[src/rtl/video_timing_gen.sv]
// Raster timing generator: pixel-rate counters, composer strobes and
// pipeline-aligned VGA sync / data-enable outputs.
module video_timing_gen #(
  parameter int CLK_DIV   = 2,
  parameter int H_ACTIVE  = 640,
  parameter int H_FP      = 16,
  parameter int H_SYNC    = 96,
  parameter int H_BP      = 48,
  parameter int V_ACTIVE  = 480,
  parameter int V_FP      = 10,
  parameter int V_SYNC    = 2,
  parameter int V_BP      = 33,
  parameter bit SYNC_POL  = 1'b0,
  parameter int OUT_DELAY = 2
) (
  input  logic       clk,
  input  logic       rst,
  input  logic       enable,
  input  logic       interlaced,
  output logic       display_next_pixel,
  output logic       display_next_line,
  output logic       display_next_frame,
  output logic       display_current_field,
  output logic [9:0] h_count,
  output logic [9:0] v_count,
  output logic       vga_hsync,
  output logic       vga_vsync,
  output logic       vga_de
);

  localparam int H_TOTAL = H_ACTIVE + H_FP + H_SYNC + H_BP;
  localparam int V_TOTAL = V_ACTIVE + V_FP + V_SYNC + V_BP;
  localparam int DLY_W   = (OUT_DELAY > 0) ? OUT_DELAY : 1;

  localparam logic [9:0]  H_LAST = 10'(H_TOTAL - 1);
  localparam logic [9:0]  V_LAST = 10'(V_TOTAL - 1);
  localparam logic [10:0] H_ACT  = 11'(H_ACTIVE);
  localparam logic [10:0] HS_BEG = 11'(H_ACTIVE + H_FP);
  localparam logic [10:0] HS_END = 11'(H_ACTIVE + H_FP + H_SYNC);
  localparam logic [10:0] V_ACT  = 11'(V_ACTIVE);
  localparam logic [10:0] VS_BEG = 11'(V_ACTIVE + V_FP);
  localparam logic [10:0] VS_END = 11'(V_ACTIVE + V_FP + V_SYNC);

  generate
    if (H_TOTAL > 1024 || V_TOTAL > 1024) begin : g_bad_geometry
      $error("video_timing_gen: H_TOTAL and V_TOTAL must not exceed 1024");
    end
    if (CLK_DIV != 1 && CLK_DIV != 2) begin : g_bad_clk_div
      $error("video_timing_gen: CLK_DIV must be 1 or 2");
    end
  endgenerate

  logic                  div_q, div_d;
  logic [9:0]            h_q, h_d, v_q, v_d;
  logic                  field_q, field_d;
  logic                  pixel_q, pixel_d, line_q, line_d, frame_q, frame_d;
  logic [DLY_W-1:0][2:0] dly_q, dly_d;
  logic                  hs_q, hs_d, vs_q, vs_d, de_q, de_d;
  logic                  pix_en_s, step_s;
  logic [10:0]           h_ext_s, v_ext_s;
  logic [2:0]            raw_s, tail_s;

  always_comb begin
    pix_en_s = (CLK_DIV == 1) ? 1'b1 : div_q;
    step_s   = pix_en_s & enable;
    div_d    = enable ? ~div_q : div_q;
  end

  always_comb begin
    h_d     = h_q;
    v_d     = v_q;
    field_d = field_q;
    if (step_s) begin
      if (h_q == H_LAST) begin
        h_d = 10'd0;
        if (v_q == V_LAST) begin
          v_d     = 10'd0;
          field_d = interlaced ? ~field_q : 1'b0;
        end else begin
          v_d = v_q + 10'd1;
        end
      end else begin
        h_d = h_q + 10'd1;
      end
    end
  end

  // Strobes describe the position being left, so the composer sees them while the counter has moved on.
  always_comb begin
    pixel_d = pixel_q;
    line_d  = line_q;
    frame_d = frame_q;
    if (!enable) begin
      pixel_d = 1'b0;
      line_d  = 1'b0;
      frame_d = 1'b0;
    end else if (pix_en_s) begin
      pixel_d = ({1'b0, h_q} < H_ACT);
      line_d  = (h_q == H_LAST);
      frame_d = (h_q == H_LAST) && (v_q == V_LAST);
    end
  end

  // Delay line carries active-high flags {hs, vs, de}; polarity is applied only at the pins.
  always_comb begin
    h_ext_s = {1'b0, h_q};
    v_ext_s = {1'b0, v_q};
    raw_s   = {(h_ext_s >= HS_BEG) && (h_ext_s < HS_END),
               (v_ext_s >= VS_BEG) && (v_ext_s < VS_END),
               (h_ext_s < H_ACT) && (v_ext_s < V_ACT)};
    if (!enable) begin
      raw_s = 3'b000;
    end
    dly_d = dly_q;
    if (pix_en_s) begin
      dly_d[0] = raw_s;
      for (int i = 1; i < DLY_W; i++) begin
        dly_d[i] = dly_q[i-1];
      end
    end
    tail_s = (OUT_DELAY > 0) ? dly_q[DLY_W-1] : raw_s;
    hs_d   = hs_q;
    vs_d   = vs_q;
    de_d   = de_q;
    if (pix_en_s) begin
      hs_d = (tail_s[2] && enable) ? SYNC_POL : ~SYNC_POL;
      vs_d = (tail_s[1] && enable) ? SYNC_POL : ~SYNC_POL;
      de_d = tail_s[0] && enable;
    end
  end

  always_ff @(posedge clk or posedge rst) begin
    if (rst) begin
      div_q   <= 1'b0;
      h_q     <= 10'd0;
      v_q     <= 10'd0;
      field_q <= 1'b0;
      pixel_q <= 1'b0;
      line_q  <= 1'b0;
      frame_q <= 1'b0;
      dly_q   <= '0;
      hs_q    <= ~SYNC_POL;
      vs_q    <= ~SYNC_POL;
      de_q    <= 1'b0;
    end else begin
      div_q   <= div_d;
      h_q     <= h_d;
      v_q     <= v_d;
      field_q <= field_d;
      pixel_q <= pixel_d;
      line_q  <= line_d;
      frame_q <= frame_d;
      dly_q   <= dly_d;
      hs_q    <= hs_d;
      vs_q    <= vs_d;
      de_q    <= de_d;
    end
  end

  assign display_next_pixel    = pixel_q;
  assign display_next_line     = line_q;
  assign display_next_frame    = frame_q;
  assign display_current_field = field_q;
  assign h_count               = h_q;
  assign v_count               = v_q;
  assign vga_hsync             = hs_q;
  assign vga_vsync             = vs_q;
  assign vga_de                = de_q;

endmodule

[config.mk]
export PLATFORM = ihp-sg13g2
export DESIGN_NAME = video_timing_gen
export DESIGN_NICKNAME = d
export VERILOG_FILES = /design/src/rtl/video_timing_gen.sv
export SDC_FILE = /design/constraint.sdc
export NUM_CORES = 1
export LEC_CHECK = 0
export BUFFER_PORTS_ARGS = -buffer_cell sg13g2_buf_2
export CORE_ASPECT_RATIO = 0.8
export CORE_MARGIN = 24
export CORE_UTILIZATION = 25
export CTS_BUF_LIST = sg13g2_buf_8 sg13g2_buf_16
export CTS_CLUSTER_DIAMETER = 40
export DETAILED_ROUTE_END_ITERATION = 8
export MAX_ROUTING_LAYER = Metal4
export PLACE_DENSITY = 0.55
export RECOVER_POWER = 50
export SYNTH_ARGS = -nofsm -noshare
export SYNTH_HDL_FRONTEND = slang
export SYNTH_SLANG_ARGS = --single-unit
[constraint.sdc]
create_clock -name clk -period 1.2 [get_ports clk]
set_input_delay 0.24 -clock clk [delete_from_list [all_inputs] [get_ports clk]]
set_output_delay 0.24 -clock clk [all_outputs]
set_load 0.005 [all_outputs]
==> metrics.txt, run 1 <==
worst-skew pair later-pin latency=0.17 ns; grt total ovfl=0; peak supply drop=10.6 mV; clock power share=0.287; Die W=169 µm; n_taps=0; Critical R2R Capture=h_count[9]; Pint=2.52 mW; period utilization=0.927; # port buffers=30; CTS Sinks=34; Iter 0 DRT Violations=52; #FFs+latches synth=34; Comb pwr share=0.128; TritonCTS Buffers=9; CP startpoint kind=flip-flop; hold path cells=2; final WL=5330 µm; Final #Nets=224; post-synthesis simple-gate area fraction=0.217; Metal2 WL=2890 µm; # IOs=31; Metal4 WL post-DR=23 µm; drt drc=0; Psw=0.574 mW; Net Sw Frac=0.185; Syn-to-layout area delta=21.2%; Arr. time, crit path=1.15 ns; worst-path fanout max=8; CP endpoint kind=flip-flop; commonest non-fill, non-tap cells in the layout=buf_1, dfrbpq_1, buf_2; largest net degree at the start of global routing=9; worst path required time=1.24 ns; Syn Inst Count=154; TritonRoute pass-1 iters=4; DP HPWL=4220 µm; CTS max path bufs=2; layout cell share with drive strength beyond 1=0.174; Fmax achieved=0.899 GHz; Synth top area share=0.565; Area contributors post-synth=dfrbpq_1, xnor2_1, mux2_1; DR vias=1,222; xor/xnor share of the synthesized area=0.0689; Worst Tran Pin Value=0.229 ns; Final Setup Violations=0; routability congestion estimate=0.613; maxcap violations=0; Clock Tree Root=buf_8; max-fanout violation count=0; count of cell types in the netlist=27; Final Power=3.10 mW; die area=0.0246 mm²; Flop pwr share=0.585; main combinational cell family by area after synthesis=simple AND/OR/NAND/NOR gates; Reg2Reg Depth=6; most common cell after layout, fill and taps aside=buf_1; Antenna Nets Post-Route=0; Slew Limit Fails=0; Crit Path Class=reg2reg; CTS tree=done; H-Tree Depth=3; LEAKAGE=504 nW; Seq/Total Area, Yosys=0.565; ys flop type=dfrbpq_1; core area=0.0114 mm²; Synth area leader=dfrbpq_1; vias in the first global route=1,355; min Tclk post-route=1.11 ns; outcome=finished clean; Avg Cell Area, Syn=19.1 µm²; Mapped Nets=158; Setup Skew=0.00292 ns; Placed Area=0.00333 mm²; RSZ-0062 raised after global routing=false; Worst-path clk slew=0.03 ns; n_diodes=0; design area=0.00357 mm²; Metal3 WL post-DR=2410 µm; final core occ=0.313; die height=145 µm; proportion of synthesized area in mux cells=0.0431; slew margin rel.=0.909; Fin. Hold Viols=0; WHS Endpoint=display_next_frame; compound-cell area share of the yosys netlist=0.0517; Worst R2R Start=h_count[1]; R2R Setup Slk=0.09 ns; power density cells=867 mW/mm²; antenna violations before repair=0; cell row count=25; synth warn=1; Hold WC Path Type=reg2reg; global-route wire length before repair=8440 µm; Initial Util=0.258; Post-Syn Area=0.00295 mm²; DR WL/cell=23.8 µm; hold path start=display_next_frame; Via density=5.46; GR Util All Layers=0.0435
==> synth_stat cells, types with 2 or more instances <==
cell and n:
inv_1 10, and4_1 3, buf_8 2, nor2_1 6
nand2_2 2, nor2b_1 5, o21ai_1 10, nand3_1 13
xnor2_1 11, xor2_1 3, nor3_1 7, nand2_1 12
and2_1 3, dfrbpq_1 34, nor4_1 3, buf_1 2
nand4_1 4, mux2_1 7, a21oi_1 4, nand2b_1 5
a21o_1 2
==> layer usage <==
metal | part of all wire | vias up | global-route usage
Metal1 | - | 694 | -
Metal2 | 0.54 | 524 | 0.0761
Metal3 | 0.45 | 4 | 0.0520
Metal4 | 0.0043 | 0 | 0
Metal5 | 0 | - | -
==> power by group through the flow <==
stage	clock [mW]	combinational, mW	sequential [mW]
4_1_cts	0.909	0.415	1.81
5_1_grt	0.966	0.457	1.83
6_report	0.890	0.397	1.81
3_5_place_dp	0	0.413	1.82
3_3_place_gp	0	0.409	1.83
2_1_floorplan	0	0.290	1.84
==> through the flow <==
step	std cells	setup WS, ns	TNS [ns]	hold slack (ns)
6_report	224	0.0875	0	0.277
5_1_grt	224	0.0120	0	0.304
4_1_cts	223	0.0115	0	0.286
3_5_place_dp	208	-0.0830	-0.307	0.272
3_3_place_gp	208	-0.0559	-0.196	0.273
2_1_floorplan	154	0.0134	0	0.266
==> worst max-delay path by stage <==
stage                       endpoint  slack, ns       start
after floorplan           v_count[8]       0.01       div_q
final                     h_count[9]       0.09  h_count[1]
after CTS                 h_count[9]       0.01  h_count[1]
after global routing      v_count[8]       0.01  h_count[1]
after global placement    h_count[9]      -0.06      enable
after detailed placement  h_count[9]      -0.08      enable
==> sequential cells by signal, indices dropped and copies added (netlist names), 3 cells and up <==
name     cells
dly_q        3
v_count     10
tail_s       3
h_count     10
==> logic make-up after synthesis <==
| kind of cell | count (synthesis) |
|---|---|
| XOR/XNOR | 14 |
| buffers and inverters | 15 |
| flip-flops | 34 |
| AO/OA/AOI/OAI | 16 |
| multiplexers | 7 |
| AND/OR/NAND/NOR | 68 |
==> critical path: stages, from the launching register on <==
cell and delay, ns:
dfrbpq_2 0.18, and4_2 0.19, and4_2 0.21, buf_4 0.13, nand3_1 0.10, nor2b_1 0.10
nor3_1 0.07
==> repair_timing <==
action | CTS | global route
endpoints found under the setup margin | 0 | 4
setup buffers | 0 | 1
hold buffers | 0 | 0
resized for setup | 0 | 4
==> area by class of cell <==
| type | count | area (µm²) |
|---|---|---|
| Clock inverter | 6 | 32.7 |
| Sequential cell | 34 | 1670 |
| Clock buffer | 9 | 212 |
| Timing Repair Buffer | 60 | 481 |
| Fill cell | 780 | 7860 |
| Multi-Input combinational cell | 105 | 1120 |
| Inverter | 10 | 54.4 |
(Power assumes the default switching activity.)
==> run 2, diff against run 1 <==
CORE_UTILIZATION = 50   (was 25)
PLACE_DENSITY = 0.88   (was 0.55)
==> run 2 against run 1 <==
Core utilization up 34 points. Clock skew up 0.00099 ns. Register-to-register slack worse by 0.03 ns. Wire length down 3.8%. Critical path type unchanged. Via count up 4.1%. Critical path depth unchanged. Cell count down 0.45%. Total power about the same. Combinational power up 3%. Flip-flop and latch count unchanged. Die area down 36%. Global-route usage up 2.3 points.
==> metrics.txt, run 2 (same netlist as run 1, synthesis figures left out) <==
dpl cells=205; Fin. Hold Viols=0; grt total ovfl=0; CP endpoint kind=flip-flop; final worst-path setup slack=0.0608 ns; multi-input logic area=0.00113 mm²; cts-stage hold buffer count=0; peak supply drop=8.74 mV; dpl ws=-0.0593 ns; core area=0.00549 mm²; LEAKAGE=146 nW; RSZ-0062 raised after global routing=true; # fillers=255; Final Setup Violations=0; die height=117 µm; Hold WC Path Type=reg2reg; DR WL/cell=23.0 µm; commonest non-fill, non-tap cells in the layout=buf_1, dfrbpq_1, buf_2; TritonRoute pass-1 iters=4; Pint=2.53 mW; CTS tree=done; slew margin rel.=0.909; Initial Util=0.537; TritonCTS Buffers=9; maxcap violations=0; Antenna Nets Post-Route=0; final core occ=0.648; min Tclk post-route=1.14 ns; cell row count=17; max-fanout violation count=0; Flop pwr share=0.587; power density cells=871 mW/mm²; Worst Tran Pin Value=0.228 ns; worst path required time=1.25 ns; n_diodes=0; Setup Skew=0.00391 ns; die area=0.0156 mm²; DR vias=1,272; GR Util All Layers=0.0665; Iter 0 DRT Violations=77; CP startpoint kind=flip-flop; CTS max path bufs=2; global-route wire length before repair=8480 µm; drt drc=0; register area=0.00167 mm²; Final #Nets=223; layout cell share with drive strength beyond 1=0.170; Final TNS setup=0 ns; worst-path fanout max=8; routability congestion estimate=0.617; Psw=0.574 mW; Slew Limit Fails=0; vias in the first global route=1,398; CTS Sinks=34; Worst-path clk slew=0.03 ns; Die W=134 µm; Arr. time, crit path=1.19 ns; n_taps=0; most common cell after layout, fill and taps aside=buf_1; Syn-to-layout area delta=20.7%; Fmax achieved=0.878 GHz; period utilization=0.949; final WL=5120 µm; # port buffers=30; Comb pwr share=0.131; Crit Path Class=reg2reg; Clock Tree Root=buf_8; DP HPWL=3850 µm; # IOs=31; Net Sw Frac=0.185; worst-skew pair later-pin latency=0.17 ns; Min Hold Slack=0.290 ns; H-Tree Depth=3; Via density=5.70; largest net degree at the start of global routing=9; antenna violations before repair=0; clock power share=0.282; final std cells w/o fill=223; outcome=finished clean
run 2: power by group through the flow:
stage               clock [mW]  combinational, mW  sequential [mW]
global placement             0              0.386             1.83
detailed placement           0              0.399             1.83
finish                   0.873              0.407             1.82
global route             0.943              0.452             1.83
CTS                      0.887              0.404             1.82
floorplan                    0              0.290             1.84
run 2: critical path: stages (launching register included):
cell and delay [ns]:
dfrbpq_2 0.19, and4_2 0.19, and4_2 0.24, buf_2 0.14, nand3_1 0.11, a21oi_1 0.10, nor3_1 0.06
run 2: timing repair:
item	CTS	global route
setup buffers	0	3
resized for setup	0	4
endpoints found under the setup margin	0	11
run 2: cell type report:
type	count	area share
Sequential cell	34	0.469
Multi-Input combinational cell	105	0.317
Timing Repair Buffer	59	0.130
Clock buffer	9	0.0596
Inverter	10	0.0153
Clock inverter	6	0.00917
run 2: worst paths after layout:
kind | to | startpoint | slack, ns | cells after the start
setup / recovery | h_count[9] | h_count[1] | 0.06 | 6
hold / removal | vga_hsync | tail_s[2] | 0.29 | 2
setup reg to reg | h_count[9] | h_count[1] | 0.06 | 6
hold reg to reg | vga_hsync | tail_s[2] | 0.29 | 2
max in group asynchronous | h_count[7] | rst | 0.52 | 3
min in group asynchronous | div_q | rst | 0.38 | 2
run 2: stage by stage:
stage	area (µm²)	total power [mW]
after floorplan	2950	2.13
after global placement	3300	2.22
after detailed placement	3300	2.23
after CTS	3550	3.11
after global routing	3560	3.23
final	3560	3.10
run 2: per-layer routing:
layer	wire length, µm	vias to the layer above	track usage	part of all wire
Metal1	-	684	-	-
Metal2	2710	558	0.114	0.53
Metal3	2310	30	0.0815	0.45
Metal4	105	0	0	0.021
Metal5	0	-	-	0
==> run 3, diff against run 2 <==
CTS_CLUSTER_SIZE = 5   (was default)
GPL_TIMING_DRIVEN = 0   (was default)
PLACE_DENSITY = default   (was 0.88)
PLACE_DENSITY_LB_ADDON = 0.3   (was default)
==> run 3 against run 2 <==
Sequential share of layout area decreased by 2.7 points. The run now ends with setup timing unresolved. Combinational power increased by 9.3%. Core utilization increased by 4.0 points. Fmax decreased by 8.3%. Via count increased by 8.3%. Flip-flop and latch count unchanged. Total power increased by 2.3%. Non-clock buffer count increased by 4. Clock-buffer cell count unchanged. Wire length increased by 17%. Die area unchanged.
==> metrics.txt, run 3 (same netlist as run 1, synthesis figures left out) <==
CP endpoint kind=flip-flop; Worst Tran Pin Value=0.272 ns; maxcap violations=0; grt total ovfl=0; H-Tree Depth=3; register area=0.00167 mm²; Worst-path clk slew=0.03 ns; Fmax achieved=0.805 GHz; n_diodes=0; Antenna Nets Post-Route=0; CP most frequent cell=buf_8; Final Setup Violations=2; R2R Setup Slk=-0.04 ns; CTS Sinks=34; Critical R2R Capture=v_count[8]; GR Util All Layers=0.0744; CP startpoint kind=flip-flop; crit path max-delay cell type=and4_2; n_taps=0; peak supply drop=3.91 mV; die height=117 µm; Initial Util=0.537; Setup Skew=0.00299 ns; Slew Limit Fails=0; period utilization=1.03; cts-stage hold buffer count=0; WHS Endpoint=display_next_frame; routability congestion estimate=0.598; Iter 0 DRT Violations=164; CTS tree=done; # fillers=242; failing checks=setup timing; Final TNS setup=-0.0539 ns; Fin. Hold Viols=0; DR WL/cell=26.3 µm; TritonCTS Buffers=9; Clock Tree Root=buf_8; # port buffers=30; largest net degree at the start of global routing=9; TritonRoute pass-1 iters=4; Placed Area=0.00331 mm²; Arr. time, crit path=1.28 ns; commonest non-fill, non-tap cells in the layout=dfrbpq_1, buf_2, buf_1; hold path cells=2; power density cells=839 mW/mm²; hold path start=display_next_frame; Die W=134 µm; design area=0.00378 mm²; worst path required time=1.24 ns; most common cell after layout, fill and taps aside=dfrbpq_1; Worst R2R Start=h_count[1]; cell row count=17; Syn-to-layout area delta=28.1%; antenna violations before repair=0; Final #Nets=227; worst-skew pair later-pin latency=0.17 ns; Crit Path Class=reg2reg; worst path cell trace=and4_2 > and4_1 > buf_8 > buf_8 > nand3_1 > nor3_2 > xor2_1; # IOs=31; layout cell share with drive strength beyond 1=0.286; CTS max path bufs=2; slew margin rel.=0.891; DR vias=1,377; DP HPWL=4100 µm; multi-input logic area=0.00119 mm²; Via density=6.07; RSZ-0062 raised after global routing=true; core area=0.00549 mm²; final worst-path setup slack=-0.0419 ns; global-route wire length before repair=9260 µm; Reg2Reg Depth=7; Max stage delay on crit path=0.20 ns; drt drc=0; min Tclk post-route=1.24 ns; vias in the first global route=1,385; die area=0.0156 mm²; max-fanout violation count=0; LEAKAGE=136 nW; worst-path fanout max=3; outcome=complete, but fails checks; final WL=5980 µm; Hold WC Path Type=reg2reg
## run 3: changes by cell type in the layout (fill, tap and decap cells not counted), sizes merged
cell,previous run,this run
buf,68,72
## run 3: worst max-delay path by stage
| stage | endpoint | start | slack (ns) | cells past startpoint |
|---|---|---|---|---|
| 4_1_cts | v_count[8] | div_q | -0.07 | 8 |
| 6_report | v_count[8] | h_count[1] | -0.04 | 7 |
| 5_1_grt | v_count[8] | h_count[6] | -0.08 | 6 |
| 2_1_floorplan | v_count[8] | div_q | 0.01 | 7 |
| 3_3_place_gp | v_count[8] | rst | -0.1 | 2 |
| 3_5_place_dp | h_count[9] | div_q | -0.47 | 10 |
## run 3: worst max-delay path, delay by kind of cell, from the launching register on
| family | cells | cell delay, ns |
|---|---|---|
| simple gates | 4 | 0.64 |
| flops | 1 | 0.19 |
| buf+inv | 2 | 0.16 |
| xor+xnor | 1 | 0.12 |
## run 3: through the flow
step	util	std cells	hold WS [ns]	power, mW	setup WS, ns
5_1_grt	0.688	227	0.291	3.31	-0.0798
2_1_floorplan	-	154	0.266	2.13	0.0134
3_3_place_gp	0.587	184	0.269	2.26	-0.0973
4_1_cts	0.679	220	0.292	3.18	-0.0726
3_5_place_dp	0.602	196	0.283	2.30	-0.474
6_report	0.688	227	0.287	3.17	-0.0419
## run 3: power by group
| part | switching, mW | internal (mW) | total [mW] |
|---|---|---|---|
| Combinational | 0.212 | 0.233 | 0.445 |
| Clock | 0.325 | 0.565 | 0.890 |
| Sequential | 0.0808 | 1.76 | 1.84 |
| Total | 0.617 | 2.55 | 3.17 |
## run 3: routing by layer
layer / wire [µm] / global-route usage
Metal2: 3300 / 0.143
Metal5: 0 / -
Metal4: 218 / 0
Metal3: 2460 / 0.0792
## run 3: area by class of cell
type	count	area share
flip-flops and latches	34	0.442
multi-input cells	105	0.316
repair buffers	59	0.141
clock buffers	9	0.0562
plain buffers	4	0.0221
inverters	10	0.0144
clock inverters	6	0.00865
## run 3: timing repair
item                                    in CTS  in global routing
endpoints found under the setup margin      18                 18
gates cloned                                 0                  0
setup buffers                               10                  9
gates resized for setup                     19                 11
pin swaps                                    6                  6
